## config.mk

```make
export PLATFORM = ihp-sg13g2
export DESIGN_NAME = mem_wb_flat
export DESIGN_NICKNAME = d
export VERILOG_FILES = /design/src/rtl/mem_wb_pkg.sv /design/src/rtl/mem_wb_if.sv /design/src/rtl/mem_wb_load_align.sv /design/src/rtl/mem_wb.sv /design/src/flat_wrapper.sv
export SDC_FILE = /design/constraint.sdc
export NUM_CORES = 1
export LEC_CHECK = 0
export ABC_AREA = 1
export BUFFER_PORTS_ARGS = -buffer_cell sg13g2_buf_2
export CORE_MARGIN = 25
export CORE_UTILIZATION = 50
export CTS_CLUSTER_SIZE = 6
export DETAILED_ROUTE_END_ITERATION = 12
export HOLD_SLACK_MARGIN = 0.08
export PLACE_DENSITY = 0.8
export SYNTH_ARGS = -nofsm -noshare
export SYNTH_HDL_FRONTEND = slang
export SYNTH_SLANG_ARGS = --single-unit
```

## constraint.sdc

```tcl
create_clock -name clk -period 1.5 [get_ports clk]
set_input_delay 0.15 -clock clk [delete_from_list [all_inputs] [get_ports clk]]
set_output_delay 0.15 -clock clk [all_outputs]
set_load 0.05 [all_outputs]
```

## src/rtl/mem_wb_pkg.sv

```systemverilog
// mem_wb shared types: load opcodes, stall bit indices, widths.
// Optional HI/LO writeback path is enabled by defining HILO_EN.
package mem_wb_pkg;

    localparam int REG_W      = 32;
    localparam int REG_ADDR_W = 5;

    localparam int STALL_MEM = 4;
    localparam int STALL_WB  = 5;

    typedef enum logic [2:0] {
        LOAD_NONE = 3'd0,
        LOAD_LB   = 3'd1,
        LOAD_LBU  = 3'd2,
        LOAD_LH   = 3'd3,
        LOAD_LHU  = 3'd4,
        LOAD_LW   = 3'd5
    } load_op_e;

endpackage

```

## src/rtl/mem_wb_if.sv

```systemverilog
// MEM->WB bundle: MEM-side result/load inputs and WB regfile write port.
// Extra HI/LO signals exist only when HILO_EN is defined.
interface mem_wb_if #(
    parameter int DATA_W = 32,
    parameter int ADDR_W = 5
);
    logic              mem_wreg;
    logic [ADDR_W-1:0] mem_wd;
    logic [DATA_W-1:0] mem_wdata;
    logic [2:0]        mem_load_op;
    logic [1:0]        mem_addr_lo;
    logic [DATA_W-1:0] mem_rdata;

    logic              wb_wreg;
    logic [ADDR_W-1:0] wb_wd;
    logic [DATA_W-1:0] wb_wdata;
    logic              wb_misalign;
`ifdef HILO_EN
    logic              mem_whilo;
    logic [DATA_W-1:0] mem_hi;
    logic [DATA_W-1:0] mem_lo;
    logic              wb_whilo;
    logic [DATA_W-1:0] wb_hi;
    logic [DATA_W-1:0] wb_lo;
`endif

    modport master (
        output mem_wreg, mem_wd, mem_wdata,
        output mem_load_op, mem_addr_lo, mem_rdata,
`ifdef HILO_EN
        output mem_whilo, mem_hi, mem_lo,
        input  wb_whilo, wb_hi, wb_lo,
`endif
        input  wb_wreg, wb_wd, wb_wdata, wb_misalign
    );

    modport slave (
        input  mem_wreg, mem_wd, mem_wdata,
        input  mem_load_op, mem_addr_lo, mem_rdata,
`ifdef HILO_EN
        input  mem_whilo, mem_hi, mem_lo,
        output wb_whilo, wb_hi, wb_lo,
`endif
        output wb_wreg, wb_wd, wb_wdata, wb_misalign
    );

endinterface

```

## src/rtl/mem_wb_load_align.sv

```systemverilog
// Big-endian load data alignment with sign/zero extension.
// Flags halfword/word loads whose address is not naturally aligned.
module mem_wb_load_align
    import mem_wb_pkg::*;
#(
    parameter int DATA_W = 32
) (
    input  logic [2:0]        load_op,
    input  logic [1:0]        addr_lo,
    input  logic [DATA_W-1:0] rdata,
    input  logic [DATA_W-1:0] wdata,
    output logic [DATA_W-1:0] data,
    output logic              misalign
);

    logic [DATA_W-1:0] shifted;
    logic [7:0]        byte_sel;
    logic [15:0]       half_sel;
    logic              is_b;
    logic              is_h;
    logic              is_w;
    logic              sx;

    // Byte 0 is the most significant; shift it down to bits [7:0].
    assign shifted  = rdata >> {~addr_lo, 3'b000};
    assign byte_sel = shifted[7:0];
    assign half_sel = addr_lo[1] ? rdata[15:0] : rdata[DATA_W-1 -: 16];

    assign is_b = (load_op == LOAD_LB) || (load_op == LOAD_LBU);
    assign is_h = (load_op == LOAD_LH) || (load_op == LOAD_LHU);
    assign is_w = (load_op == LOAD_LW);
    assign sx   = (load_op == LOAD_LB) || (load_op == LOAD_LH);

    always_comb begin
        data     = wdata;
        misalign = 1'b0;
        unique case (1'b1)
            is_b: data = {{(DATA_W-8){sx & byte_sel[7]}}, byte_sel};
            is_h: begin
                data     = {{(DATA_W-16){sx & half_sel[15]}}, half_sel};
                misalign = addr_lo[0];
            end
            is_w: begin
                data     = rdata;
                misalign = (addr_lo != 2'b00);
            end
            default: data = wdata;
        endcase
    end

endmodule

```

## src/rtl/mem_wb.sv

```systemverilog
// MEM/WB pipeline register and writeback stage with stall/flush control.
// Define HILO_EN to also carry the HI/LO write through this stage.
module mem_wb
    import mem_wb_pkg::*;
#(
    parameter int DATA_W = REG_W,
    parameter int ADDR_W = REG_ADDR_W
) (
    input  logic       clk,
    input  logic       rst,
    input  logic [5:0] stall,
    input  logic       flush,
    mem_wb_if.slave    bus
);

    logic [DATA_W-1:0] al_data;
    logic              al_mis;
    logic              bubble;
    logic              capture;

    mem_wb_load_align #(.DATA_W(DATA_W)) u_align (
        .load_op  (bus.mem_load_op),
        .addr_lo  (bus.mem_addr_lo),
        .rdata    (bus.mem_rdata),
        .wdata    (bus.mem_wdata),
        .data     (al_data),
        .misalign (al_mis)
    );

    // MEM held while WB runs on: WB must see an empty slot.
    assign bubble  = rst | flush |
                     (stall[STALL_MEM] & ~stall[STALL_WB]);
    assign capture = ~stall[STALL_MEM];

    always_ff @(posedge clk) begin
        if (bubble) begin
            bus.wb_wreg     <= 1'b0;
            bus.wb_wd       <= '0;
            bus.wb_wdata    <= '0;
            bus.wb_misalign <= 1'b0;
        end else if (capture) begin
            bus.wb_wreg     <= bus.mem_wreg & ~al_mis;
            bus.wb_wd       <= bus.mem_wd;
            bus.wb_wdata    <= al_mis ? '0 : al_data;
            bus.wb_misalign <= al_mis;
        end
    end

`ifdef HILO_EN
    always_ff @(posedge clk) begin
        if (bubble) begin
            bus.wb_whilo <= 1'b0;
            bus.wb_hi    <= '0;
            bus.wb_lo    <= '0;
        end else if (capture) begin
            bus.wb_whilo <= bus.mem_whilo;
            bus.wb_hi    <= bus.mem_hi;
            bus.wb_lo    <= bus.mem_lo;
        end
    end
`endif

endmodule

```

## src/flat_wrapper.sv

```systemverilog
// flat-port wrapper written by rule: the top's interface ports become plain ports
module mem_wb_flat import mem_wb_pkg::*;
#(
    parameter int DATA_W = REG_W,
    parameter int ADDR_W = REG_ADDR_W
)
  (clk, rst, stall, flush, bus_mem_wreg, bus_mem_wd, bus_mem_wdata, bus_mem_load_op, bus_mem_addr_lo, bus_mem_rdata, bus_wb_wreg, bus_wb_wd, bus_wb_wdata, bus_wb_misalign);
  mem_wb_if #(.DATA_W(DATA_W), .ADDR_W(ADDR_W)) bus_i ();
  input  logic clk;
  input  logic rst;
  input  logic [5:0] stall;
  input  logic flush;
  input wire logic [$bits(bus_i.mem_wreg)-1:0] bus_mem_wreg;
  input wire logic [$bits(bus_i.mem_wd)-1:0] bus_mem_wd;
  input wire logic [$bits(bus_i.mem_wdata)-1:0] bus_mem_wdata;
  input wire logic [$bits(bus_i.mem_load_op)-1:0] bus_mem_load_op;
  input wire logic [$bits(bus_i.mem_addr_lo)-1:0] bus_mem_addr_lo;
  input wire logic [$bits(bus_i.mem_rdata)-1:0] bus_mem_rdata;
  output wire logic [$bits(bus_i.wb_wreg)-1:0] bus_wb_wreg;
  output wire logic [$bits(bus_i.wb_wd)-1:0] bus_wb_wd;
  output wire logic [$bits(bus_i.wb_wdata)-1:0] bus_wb_wdata;
  output wire logic [$bits(bus_i.wb_misalign)-1:0] bus_wb_misalign;
  assign bus_i.mem_wreg = bus_mem_wreg;
  assign bus_i.mem_wd = bus_mem_wd;
  assign bus_i.mem_wdata = bus_mem_wdata;
  assign bus_i.mem_load_op = bus_mem_load_op;
  assign bus_i.mem_addr_lo = bus_mem_addr_lo;
  assign bus_i.mem_rdata = bus_mem_rdata;
  assign bus_wb_wreg = bus_i.wb_wreg;
  assign bus_wb_wd = bus_i.wb_wd;
  assign bus_wb_wdata = bus_i.wb_wdata;
  assign bus_wb_misalign = bus_i.wb_misalign;
  mem_wb #(.DATA_W(DATA_W), .ADDR_W(ADDR_W)) u_core (.clk(clk), .rst(rst), .stall(stall), .flush(flush), .bus(bus_i));
endmodule
```

Yosys cells after proc, flatten, opt, wreduce, memory -nomap -nowiden
Cells that the tools add are included.
{"block": "word_totals", "register_bits": 39, "latch_bits": 0, "mem_bits_rw": 0, "mem_bits_ro": 0, "word_cells": 27, "n_memories": 0}
{"block": "op_classes", "add_sub_neg": 0, "n_mul": 0, "n_div": 0, "order_cmp": 0, "n_eq_ne": 5, "shift": 1, "mux": 4, "bitwise": 9, "reduce_logical": 4}
{"cell": "32-bit one-hot mux with 3 select lines", "count": 1}
{"cell": "32-bit 2-to-1 mux", "count": 1}
{"cell": "32-bit by 5-bit >> shifter with 8-bit output", "count": 1}
{"cell": "16-bit 2-to-1 mux", "count": 1}
{"cell": "3-bit by 2-bit == test with 1-bit output (second input constant)", "count": 2}
{"cell": "3-bit == test (second input constant)", "count": 2}
{"cell": "1-bit bitwise AND", "count": 4}
{"cell": "3-bit by 1-bit == test with 1-bit output (second input constant)", "count": 1}
{"cell": "1-bit logical OR", "count": 3}
{"cell": "1-bit inverter", "count": 2}
{"cell": "2-bit inverter", "count": 1}
{"cell": "1-bit bitwise OR", "count": 2}
{"cell": "1-bit one-hot mux with 2 select lines", "count": 1}
{"cell": "2-bit nonzero test", "count": 1}

Longest topological paths before layout
Gate-level depths: netlist (run 1).
{"block": "depth", "word_depth": 5, "depth_mapped": 11}

Modules after synthesis
From an unflattened synthesis (run 1), not the netlist that was laid out.
{"block": "unflattened", "hier_cells": 347, "hier_area_um2": 4945.5}
{"module": "mem_wb", "n_inst": 1, "cells_per_inst": 175, "area_each_um2": 3354.8}
{"module": "mem_wb_load_align", "n_inst": 1, "cells_per_inst": 172, "area_each_um2": 1590.7}

Worst setup path after synthesis (run 1)
OpenSTA, ideal clock, no wires.
{"block": "synth_path", "kind": "in2reg", "from": "input bus_mem_addr_lo[1]", "to": "register u_core.bus.wb_wdata[12] (netlist name)", "arrival_time_ns": 0.950, "required_time_ns": 1.372, "slack_ns": 0.422, "path_stages": 9, "path_buffers": 2, "cell_sequence": "buf_8 -> o21ai_1 -> o21ai_1 -> nor3_2 -> buf_8 -> nor2b_2 -> nand2_2 -> nand2_2 -> a21oi_2"}
{"block": "synth_between", "elab_chain_len": 5}
{"item": "start, declared", "line": "flat_wrapper.sv:17", "rtl": "input wire logic [$bits(bus_i.mem_addr_lo)-1:0] bus_mem_addr_lo;"}
{"item": "2-bit inverter", "line": "mem_wb_load_align.sv:25", "rtl": "assign shifted = rdata >> {~addr_lo, 3'b000};"}
{"item": "32-bit by 5-bit >> shifter with 8-bit output", "line": "mem_wb_load_align.sv:25"}
{"item": "1-bit bitwise AND", "line": "mem_wb_load_align.sv:38", "rtl": "is_b: data = {{(DATA_W-8){sx & byte_sel[7]}}, byte_sel};"}
{"item": "32-bit one-hot mux with 3 select lines", "line": "mem_wb_load_align.sv:37", "rtl": "unique case (1'b1)"}
{"item": "32-bit 2-to-1 mux *", "line": "mem_wb.sv:44", "rtl": "bus.wb_wdata <= al_mis ? '0 : al_data;"}
Every way passes the cells marked *; elsewhere a longest branch is shown, timed or not.
A chain may end at the register's enable or synchronous reset.

Worst setup path after layout (run 1)
{"block": "layout_path", "from": "input bus_mem_addr_lo[1]", "to": "register u_core.bus.wb_wdata[20] (netlist name)"}
{"block": "layout_between", "elab_chain_len": 5}
{"item": "2-bit inverter", "line": "mem_wb_load_align.sv:25"}
{"item": "32-bit by 5-bit >> shifter with 8-bit output", "line": "mem_wb_load_align.sv:25"}
{"item": "1-bit bitwise AND", "line": "mem_wb_load_align.sv:38"}
{"item": "32-bit one-hot mux with 3 select lines", "line": "mem_wb_load_align.sv:37"}
{"item": "32-bit 2-to-1 mux *", "line": "mem_wb.sv:44"}
Marked as above.

==> results of run 1 <==
## stage by stage
| step | util (%) | cell area (um^2) | std cells |
|---|---|---|---|
| after floorplan | - | 5390 | 426 |
| after global placement | 66.2 | 6530 | 559 |
| after detailed placement | 66.3 | 6530 | 560 |
| after CTS | 67.6 | 6670 | 570 |
| after global routing | 67.6 | 6670 | 570 |
| final | 67.6 | 6670 | 570 |
## worst max path at each step
stage	startpoint	endpoint	slack (ns)	cells after the start
3_5_place_dp	bus_mem_load_op[1]	u_core.bus.wb_wdata[15]	0.17	11
3_3_place_gp	bus_mem_load_op[2]	u_core.bus.wb_wdata[19]	0.21	10
2_1_floorplan	bus_mem_addr_lo[1]	u_core.bus.wb_wdata[12]	0.42	9
6_report	bus_mem_addr_lo[1]	u_core.bus.wb_wdata[20]	0.39	13
5_1_grt	bus_mem_load_op[1]	u_core.bus.wb_wdata[24]	0.29	11
4_1_cts	bus_mem_addr_lo[1]	u_core.bus.wb_wdata[20]	0.41	13
## synth_stat cells
master / number
inv_4: 1
nand2_1: 105
nor2b_1: 12
buf_8: 3
nor3_2: 1
nand2_2: 42
a21oi_2: 21
nor2_1: 9
buf_2: 4
buf_1: 11
inv_2: 1
dfrbpq_1: 39
inv_1: 24
o21ai_1: 11
nor3_1: 8
a21oi_1: 34
nor2_2: 1
nor2b_2: 21
a22oi_1: 9
tiehi: 1
nand3_1: 27
buf_4: 3
## cell families after synthesis
group / after synthesis / share of synthesized area (%)
AO/OA/AOI/OAI: 75 / 15.9
buffers and inverters: 47 / 7.42
flip-flops: 39 / 37.4
other: 1 / 0.142
AND/OR/NAND/NOR: 226 / 39.2
## worst register-to-register path: cells and delay by family (launching register included)
family          cells  stage delay [ns]
flops               1             0.20
simple gates        1             0.08
compound gates      1             0.08
## where the power goes
group          switching, W  internal [W]  total [W]
logic              0.000294      0.000190   0.000484
clock network      0.000255      0.000222   0.000478
registers        0.00000851       0.00144    0.00145
## area by class of cell
cell class | instances | share of cell area (%)
multi-input cells | 301 | 42.2
flip-flops and latches | 39 | 28.6
repair buffers | 155 | 20.6
tie cells | 39 | 4.24
inverters | 26 | 2.23
clock buffers | 9 | 1.96
clock inverters | 1 | 0.0816
## sequential cells by signal, summed over array words and instances, names as in the netlist
register / flops
u_core.bus.wb_misalign: 1
u_core.bus.wb_wd: 5
u_core.bus.wb_wdata: 32
u_core.bus.wb_wreg: 1
## routing by layer
metal   share of wire (%)  routed length (um)
Metal2                 55                7710
Metal3                 42                5850
Metal4                3.0                 417
Metal5                  0                   0
==> qor.yml, run 1 <==
route.vias.total: 2977
antenna_left: 0
cts_sinks: 39
antenna_found_initial: 0
fmax_mhz: 899
crit_buf_inv: 5
powerDensity_mw_per_mm2: 361
grt_use_metal4_pct: 0.288
cts_buffers: 9
worstPathMaxFanout: 8
grt_usage_pct: 8.39
timing.rr.end: "u_core.bus.wb_wdata[15]"
tap_cells: 0
ctsHtreeMaxLevel: 3
critPathTopFamily: "buffers and inverters"
grt_overflow_total: 0
synth_area_per_cell_um2: 13.2
postCtsSetupBuffers: 0
yosys_register_bits: 39
p_leak_nw: 233
busiest_layer: "Metal2"
pin_count: 123
clock_path_buffers: 2
crit_arrival_ns: 1.21
cpMaxStageDelayCell: "buf_2"
drv_slew: 0
multi_input_area_mm2: 0.00282
die_w_um: 151
finalCritPeriodShare_pct: 74.1
dieArea_mm2: 0.0228
fin_ws_ns: 0.388
gp_congestion: 0.510
grt_first_pass_wirelength_um: 20700
yosysSeqAreaShare_pct: 37.4
port_buffers: 118
rsz0062_at_grt: "false"
startpoint_type: "input pin"
hold_viol_final: 0
most-common-layout-cells: "129 x buf_2, 105 x nand2_1, 42 x nand2_2"
dp_slack_ns: 0.174
coreArea_mm2: 0.00986
syn_inst: 388
start_util_pct: 51.9
drive_above_1_share_pct: 39.8
grt_max_degree: 9
slowest_delay_ns: 0.13
cts_root_buf: "buf_4"
drv_fanout: 0
viasPerCell: 5.22
critPathKind: "in2reg"
setup_viol: 0
drt-total-wl_um: 14000
nets: 655
use_metal2_pct: 22.0
synth_area_leaders: "dfrbpq_1 37%, nand2_1 15%, nand2_2 8.9%"
cts_resized: 0
fin_tns_setup_ns: 0
clk_latency_ns: 0.22
reg2reg_setup_slack_ns: 1.01
cp-end-kind: "flip-flop"
cts_hold_buf: 0
cp_cell_sequence: "buf_2, buf_2, inv_4, nand2_1, nand3_1, o21ai_1, nor3_2, buf_8, buf_2, nor2b_1, nand2_1, nand2_1, a21oi_1"
synth.distinct_cells: 22
worstHoldStart: "bus_mem_wd[1]"
firstDrtPassIters: 4
holdCritPathClass: "in2reg"
hold_depth: 3
syn2layout_area_growth_pct: 30.4
peakVddDrop_v: 0.00545
rr_startpoint: "u_core.bus.wb_wdata[15]"
worstHoldEndpoint: "u_core.bus.wb_wd[1]"
synth_top_cell_area_share_pct: 37.4
syn_area_mm2: 0.00511
wire_per_inst_um: 24.5
die_height_um: 151
drtIter0Drc: 181
fin_worst_skew_ns: 0
fin_crit_ns: 1.11
hpwlAfterDp_um: 11800
rows: 26
clk_pin_slew_ns: 0.04
timing.reg2reg.worst_path_depth: 2
required_ns: 1.60
drc: 0
cts_tree: "built"
total_power_w: 0.00241
grt_pass1_vias: 3087
seq_area_mm2: 0.00191
worst_pin_slew_ns: 0.261
maxCapViolCount: 0
yosys.area.top_type: "dfrbpq_1"
outcome: "complete, no violations"
synth_warnings: 1
hold_slack_ns: 0.0995
slew_headroom_pct: 89.6
mostFrequentLayoutCell: "buf_2"
grtUsagemetal3_pct: 12.4
nFillCells: 548
diodes: 0
No activity file was read; power rests on OpenSTA's default activity.
==> run 2: changes to the inputs <==
--- a/config.mk
+++ b/config.mk
@@ -5,7 +5,7 @@
 export SDC_FILE = /design/constraint.sdc
 export NUM_CORES = 1
 export LEC_CHECK = 0
-export ABC_AREA = 1
+export ABC_AREA = 0
 export BUFFER_PORTS_ARGS = -buffer_cell sg13g2_buf_2
 export CORE_MARGIN = 25
 export CORE_UTILIZATION = 50
==> constraint.sdc (replaced) <==
create_clock -name clk -period 1.16 [get_ports clk]
set_input_delay 0.116 -clock clk [delete_from_list [all_inputs] [get_ports clk]]
set_output_delay 0.116 -clock clk [all_outputs]
set_load 0.05 [all_outputs]
==> run 2 against run 1 <==
Compared with the run above: die area fell by 1.7%; area after synthesis fell by 2.5%; clock skew did not move; worst hold slack got worse by 0.0046 ns; worst setup slack got worse by 0.19 ns; combinational power rose by 20%; clock power rose by 27%; via count rose by 8.8%; register-to-register slack got worse by 0.53 ns; highest routed layer is now Metal5.
==> qor.yml, run 2 <==
dp_slack_ns: -0.0317
timing.reg2reg.worst_path_depth: 3
synth_warnings: 1
synth.distinct_cells: 26
clkPwrFrac_pct: 19.9
port_buffers: 118
largest_register_ffs: 32
rsz0062_at_grt: "false"
cts_sinks: 39
wl_metal2_um: 7740
crit_arrival_ns: 1.04
p_seq_share_pct: 61.1
grt_usage_pct: 9.08
yosysSeqAreaShare_pct: 38.3
viasPerCell: 6.13
synth_top_cell_area_share_pct: 38.3
cts_buffers: 9
grt_max_degree: 9
dieArea_mm2: 0.0225
route.vias.total: 3239
powerDensity_mw_per_mm2: 456
antenna_found_initial: 0
drv_fanout: 0
fmax_mhz: 1040
cp-end-kind: "flip-flop"
cts_tree: "built"
sw_frac_of_total_pct: 21.6
gp_congestion: 0.586
mostFrequentLayoutCell: "buf_2"
dr_wl_metal4_um: 881
clk_pin_slew_ns: 0.04
yosys_register_bits: 39
synthFlopType: "dfrbpq_1"
pin_count: 123
drive_above_1_share_pct: 28.8
combPwrFrac_pct: 19.1
regMostFlops: "u_core.bus.wb_wdata"
fin_worst_skew_ns: 0
rows: 26
grt_overflow_total: 0
cts_resized: 0
dr_wl_metal3_um: 6390
antenna_left: 0
worst_pin_slew_ns: 0.296
die_w_um: 150
synth_area_per_cell_um2: 14.7
p_int_w: 0.00239
yosys.area.top_type: "dfrbpq_1"
p_sw_w: 0.000661
outcome: "complete, no violations"
synth_area_leaders: "dfrbpq_1 38%, a221oi_1 12%, a22oi_1 9.8%"
drtIter0Drc: 324
startpoint_type: "input pin"
fin_crit_ns: 0.963
synth.top_cells.by_count: "45 x a22oi_1, 42 x a221oi_1, 39 x dfrbpq_1"
cts_root_buf: "buf_4"
wire_per_inst_um: 28.4
synth_most_common_cell: "a22oi_1"
total_power_w: 0.00305
slew_headroom_pct: 88.2
postCtsSetupBuffers: 0
grt_first_pass_wirelength_um: 22100
fin_ws_ns: 0.197
peakVddDrop_v: 0.00731
setup_viol: 0
grt_pass1_vias: 3202
syn2layout_area_growth_pct: 34.5
clock_path_buffers: 2
ctsHtreeMaxLevel: 3
hpwlAfterDp_um: 12600
reg2reg_setup_slack_ns: 0.48
clk_latency_ns: 0.22
maxCapViolCount: 0
drc: 0
required_ns: 1.24
most-common-layout-cells: "130 x buf_2, 45 x a22oi_1, 42 x a221oi_1"
nets: 613
holdCritPathClass: "in2reg"
firstDrtPassIters: 6
die_height_um: 150
syn_area_mm2: 0.00498
p_leak_nw: 227
post-route-util_pct: 68.7
crit_end: "u_core.bus.wb_wdata[6]"
diodes: 0
reg.largest.list: "u_core.bus.wb_wdata: 32 flops, u_core.bus.wb_wd: 5 flops"
timing.rr.end: "u_core.bus.wb_wdata[7]"
nFillCells: 512
worstPathMaxFanout: 8
critPathKind: "in2reg"
syn_inst: 339
startpoint: "bus_mem_load_op[1]"
coreArea_mm2: 0.00977
tap_cells: 0
start_util_pct: 51.0
finalCritPeriodShare_pct: 83.1
hold_viol_final: 0
fin_tns_setup_ns: 0
drv_slew: 0
drt-total-wl_um: 15000
rr_startpoint: "u_core.bus.wb_wdata[7]"
==> run 2: logic make-up after synthesis <==
logic type	Yosys count	synth area share, %
compound gates	126	29.4
buf+inv	55	9.47
flops	39	38.3
mux	14	5.50
other cells	1	0.146
simple gates	104	17.2
==> run 2: stage by stage <==
| stage | hold WS [ns] | instances | area [um^2] |
|---|---|---|---|
| CTS | 0.0912 | 528 | 6700 |
| global placement | 0.271 | 514 | 6500 |
| detailed placement | 0.276 | 514 | 6500 |
| finish | 0.0949 | 528 | 6700 |
| floorplan | 0.240 | 377 | 5260 |
| global route | 0.0921 | 528 | 6700 |
==> run 2: worst min path at each step <==
stage / startpoint / end / depth (start not counted)
floorplan: bus_mem_wd[0] / u_core.bus.wb_wd[0] / 2
global placement: u_core.bus.wb_wdata[23] / u_core.bus.wb_wdata[23] / 2
detailed placement: u_core.bus.wb_wdata[25] / u_core.bus.wb_wdata[25] / 2
CTS: bus_mem_wd[1] / u_core.bus.wb_wd[1] / 3
global route: bus_mem_wd[1] / u_core.bus.wb_wd[1] / 3
finish: bus_mem_wd[1] / u_core.bus.wb_wd[1] / 3
==> run 2: layout make-up <==
type / instances / area, um^2 / share of cell area [%]
clock buffers: 9 / 131 / 1.95
clock inverters: 1 / 5.44 / 0.0812
inverters: 19 / 103 / 1.54
multi-input cells: 244 / 2590 / 38.7
flip-flops and latches: 39 / 1910 / 28.5
tie cells: 39 / 283 / 4.22
repair buffers: 177 / 1680 / 25.0
==> run 2: critical path, stage by stage <==
cell and delay, ns:
buf_2 0.08, buf_2 0.12, nor2_2 0.08, inv_1 0.04, a221oi_1 0.14, buf_1 0.18, a22oi_1 0.12, a221oi_1 0.16
==> run 2: repair_timing <==
action | in CTS | in global routing
endpoints found under the setup margin | 0 | 0
endpoints found under the hold margin | 4 | 0
hold buffers | 4 | 0
==> run 2: power by group through the flow <==
stage	registers, W	clock network, W	logic, W
floorplan	0.00194	0	0.000288
global placement	0.00189	0	0.000546
detailed placement	0.00189	0	0.000562
CTS	0.00186	0.000617	0.000572
global route	0.00187	0.000682	0.000630
finish	0.00186	0.000606	0.000583
==> run 2: metal layers <==
metal   GRT usage (%)  part of all wire [%]  vias up
Metal1              -                     -     1633
Metal2           24.0                    52     1446
Metal3           13.4                    43      158
Metal4          0.188                   5.9        2
Metal5              0                 0.033        -
==> run 3: changes to the inputs <==
--- a/config.mk
+++ b/config.mk
@@ -8,11 +8,11 @@
 export ABC_AREA = 0
 export BUFFER_PORTS_ARGS = -buffer_cell sg13g2_buf_2
 export CORE_MARGIN = 25
-export CORE_UTILIZATION = 50
+export CORE_UTILIZATION = 46
 export CTS_CLUSTER_SIZE = 6
 export DETAILED_ROUTE_END_ITERATION = 12
 export HOLD_SLACK_MARGIN = 0.08
-export PLACE_DENSITY = 0.8
+export PLACE_DENSITY = 0.77
 export SYNTH_ARGS = -nofsm -noshare
 export SYNTH_HDL_FRONTEND = slang
 export SYNTH_SLANG_ARGS = --single-unit
==> constraint.sdc (replaced) <==
create_clock -name clk -period 0.8 [get_ports clk]
set_input_delay 0.08 -clock clk [delete_from_list [all_inputs] [get_ports clk]]
set_output_delay 0.08 -clock clk [all_outputs]
set_load 0.05 [all_outputs]
==> run 3 against run 2 <==
Compared with the run above: the flow now finishes with violations (setup timing); power increased by 49%; die area increased by 5.8%; via count increased by 7.4%; global-route usage increased by 0.11 points; worst hold slack improved by 0.0052 ns; critical path depth increased by 1; worst setup slack got worse by 0.24 ns; clock skew unchanged; final cell count increased by 7.8%; sequential share of layout area decreased by 2.6 points; wire length increased by 8.0%; sequential power increased by 45%; critical endpoint is now u_core.bus.wb_wdata[15]; largest cell class unchanged; largest power group unchanged.
==> qor.yml, run 3 (synthesized netlist as in run 2, its figures left out) <==
cp-end-kind: "flip-flop"
syn2layout_area_growth_pct: 47.8
fin_ws_ns: -0.0446
regMostFlops: "u_core.bus.wb_wdata"
drt-total-wl_um: 16200
fmax_mhz: 1180
firstDrtPassIters: 5
antenna_left: 0
cp_common_cell: "buf_1"
clk_pin_slew_ns: 0.04
grt_first_pass_wirelength_um: 24200
drc: 0
hold_viol_final: 0
gp_congestion: 0.559
cpMaxStageDelayCell: "a21o_2"
placedCellCount: 547
worstPathMaxFanout: 5
worst_pin_slew_ns: 0.188
cts_sinks: 39
nets: 654
die_height_um: 154
holdCritPathClass: "in2reg"
slew_headroom_pct: 92.5
route.vias.total: 3479
outcome: "finished with violations"
grt_overflow_total: 0
wire_per_inst_um: 28.5
clock_path_buffers: 2
most-common-layout-cells: "130 x buf_2, 55 x buf_1, 45 x a22oi_1"
cp_cell_sequence: "buf_16, and2_1, buf_1, buf_1, nor2b_1, a21o_2, buf_4, a221oi_1, o21ai_1"
crit_buf_inv: 4
fin_cells: 569
grt_pass1_vias: 3438
dieArea_mm2: 0.0237
finalCritPeriodShare_pct: 106
dr_wl_metal3_um: 6690
fin_crit_ns: 0.845
rows: 27
port_buffers: 118
final_area_mm2: 0.00736
grt_max_degree: 9
wl_metal2_um: 8390
die_w_um: 154
drv_slew: 0
maxCapViolCount: 0
dr_wl_metal4_um: 1130
start_util_pct: 47.3
drtIter0Drc: 378
critPathKind: "in2reg"
grt_usage_pct: 9.18
cts_root_buf: "buf_4"
tap_cells: 0
fin_worst_skew_ns: 0
antenna_found_initial: 0
viasPerCell: 6.11
cts_buffers: 9
required_ns: 0.89
largest_register_ffs: 32
rsz0062_at_grt: "true"
cts_tree: "built"
peakVddDrop_v: 0.00878
violations: "setup timing"
pin_count: 123
ctsHtreeMaxLevel: 3
startpoint_type: "input pin"
placed_area_mm2: 0.00687
clk_latency_ns: 0.22
drive_above_1_share_pct: 30.6
critPathTopFamily: "compound AO/OA/AOI/OAI gates"
diodes: 0
drv_fanout: 0
mostFrequentLayoutCell: "buf_2"
setup_viol: 26
p_leak_nw: 246
coreArea_mm2: 0.0105
powerDensity_mw_per_mm2: 619
hpwlAfterDp_um: 13200
reg.largest.list: "u_core.bus.wb_wdata: 32 flops, u_core.bus.wb_wd: 5 flops"
slowest_delay_ns: 0.17
crit_arrival_ns: 0.94
run 3: worst reg2reg max path: cells and delay by family, from the launching register on:
family             cells  stage delay (ns)
AOI/OAI and AO/OA      1             0.09
DFF                    1             0.19
and+or+nand+nor        2             0.23
run 3: layout make-up:
class	count	area (um^2)
Clock buffer	9	131
Clock inverter	1	5.44
Fill cell	545	3170
Inverter	19	105
Multi-Input combinational cell	244	2620
Sequential cell	39	1910
Tie cell	39	283
Timing Repair Buffer	218	2310
run 3: worst paths after layout:
path | start | to | cells past startpoint | slack [ns]
max | bus_mem_load_op[1] | u_core.bus.wb_wdata[15] | 9 | -0.04
min | bus_mem_rdata[12] | u_core.bus.wb_wdata[12] | 3 | 0.10
max reg2reg | u_core.bus.wb_wdata[7] | u_core.bus.wb_wdata[7] | 3 | 0.16
min reg2reg | u_core.bus.wb_wdata[20] | u_core.bus.wb_wdata[20] | 2 | 0.28
run 3: layer usage:
metal | up-vias | track usage [%] | share of wire [%]
Metal5 | - | 0 | 0.068
Metal4 | 2 | 0.442 | 6.9
Metal3 | 169 | 13.4 | 41
Metal2 | 1590 | 24.2 | 52
Metal1 | 1718 | - | -
run 3: power breakdown:
part	internal (W)	switching (W)	total (W)
clock	0.000417	0.000462	0.000879
combinational	0.000468	0.000510	0.000978
sequential	0.00269	0.0000167	0.00270
total	0.00357	0.000989	0.00456
run 3: metrics by stage:
step / setup WS [ns] / TNS [ns] / total power (W) / hold slack [ns] / utilization [%]
after floorplan: -0.273 / -6.83 / 0.00327 / 0.204 / -
after CTS: -0.0324 / -0.375 / 0.00456 / 0.0877 / 69.8
after global routing: -0.0831 / -1.65 / 0.00473 / 0.0979 / 69.9
after global placement: -0.271 / -8.55 / 0.00360 / 0.271 / 65.3
final: -0.0446 / -0.442 / 0.00456 / 0.100 / 69.9
after detailed placement: -0.384 / -10.02 / 0.00362 / 0.275 / 65.3
run 3: timing repair:
| action | in CTS | in global routing |
|---|---|---|
| endpoints found under the hold margin | 9 | 0 |
| setup endpoints to repair | 31 | 34 |
| gates resized for setup | 17 | 6 |
| hold buffers | 9 | 0 |
| setup buffers | 6 | 0 |
| pin swaps | 13 | 12 |
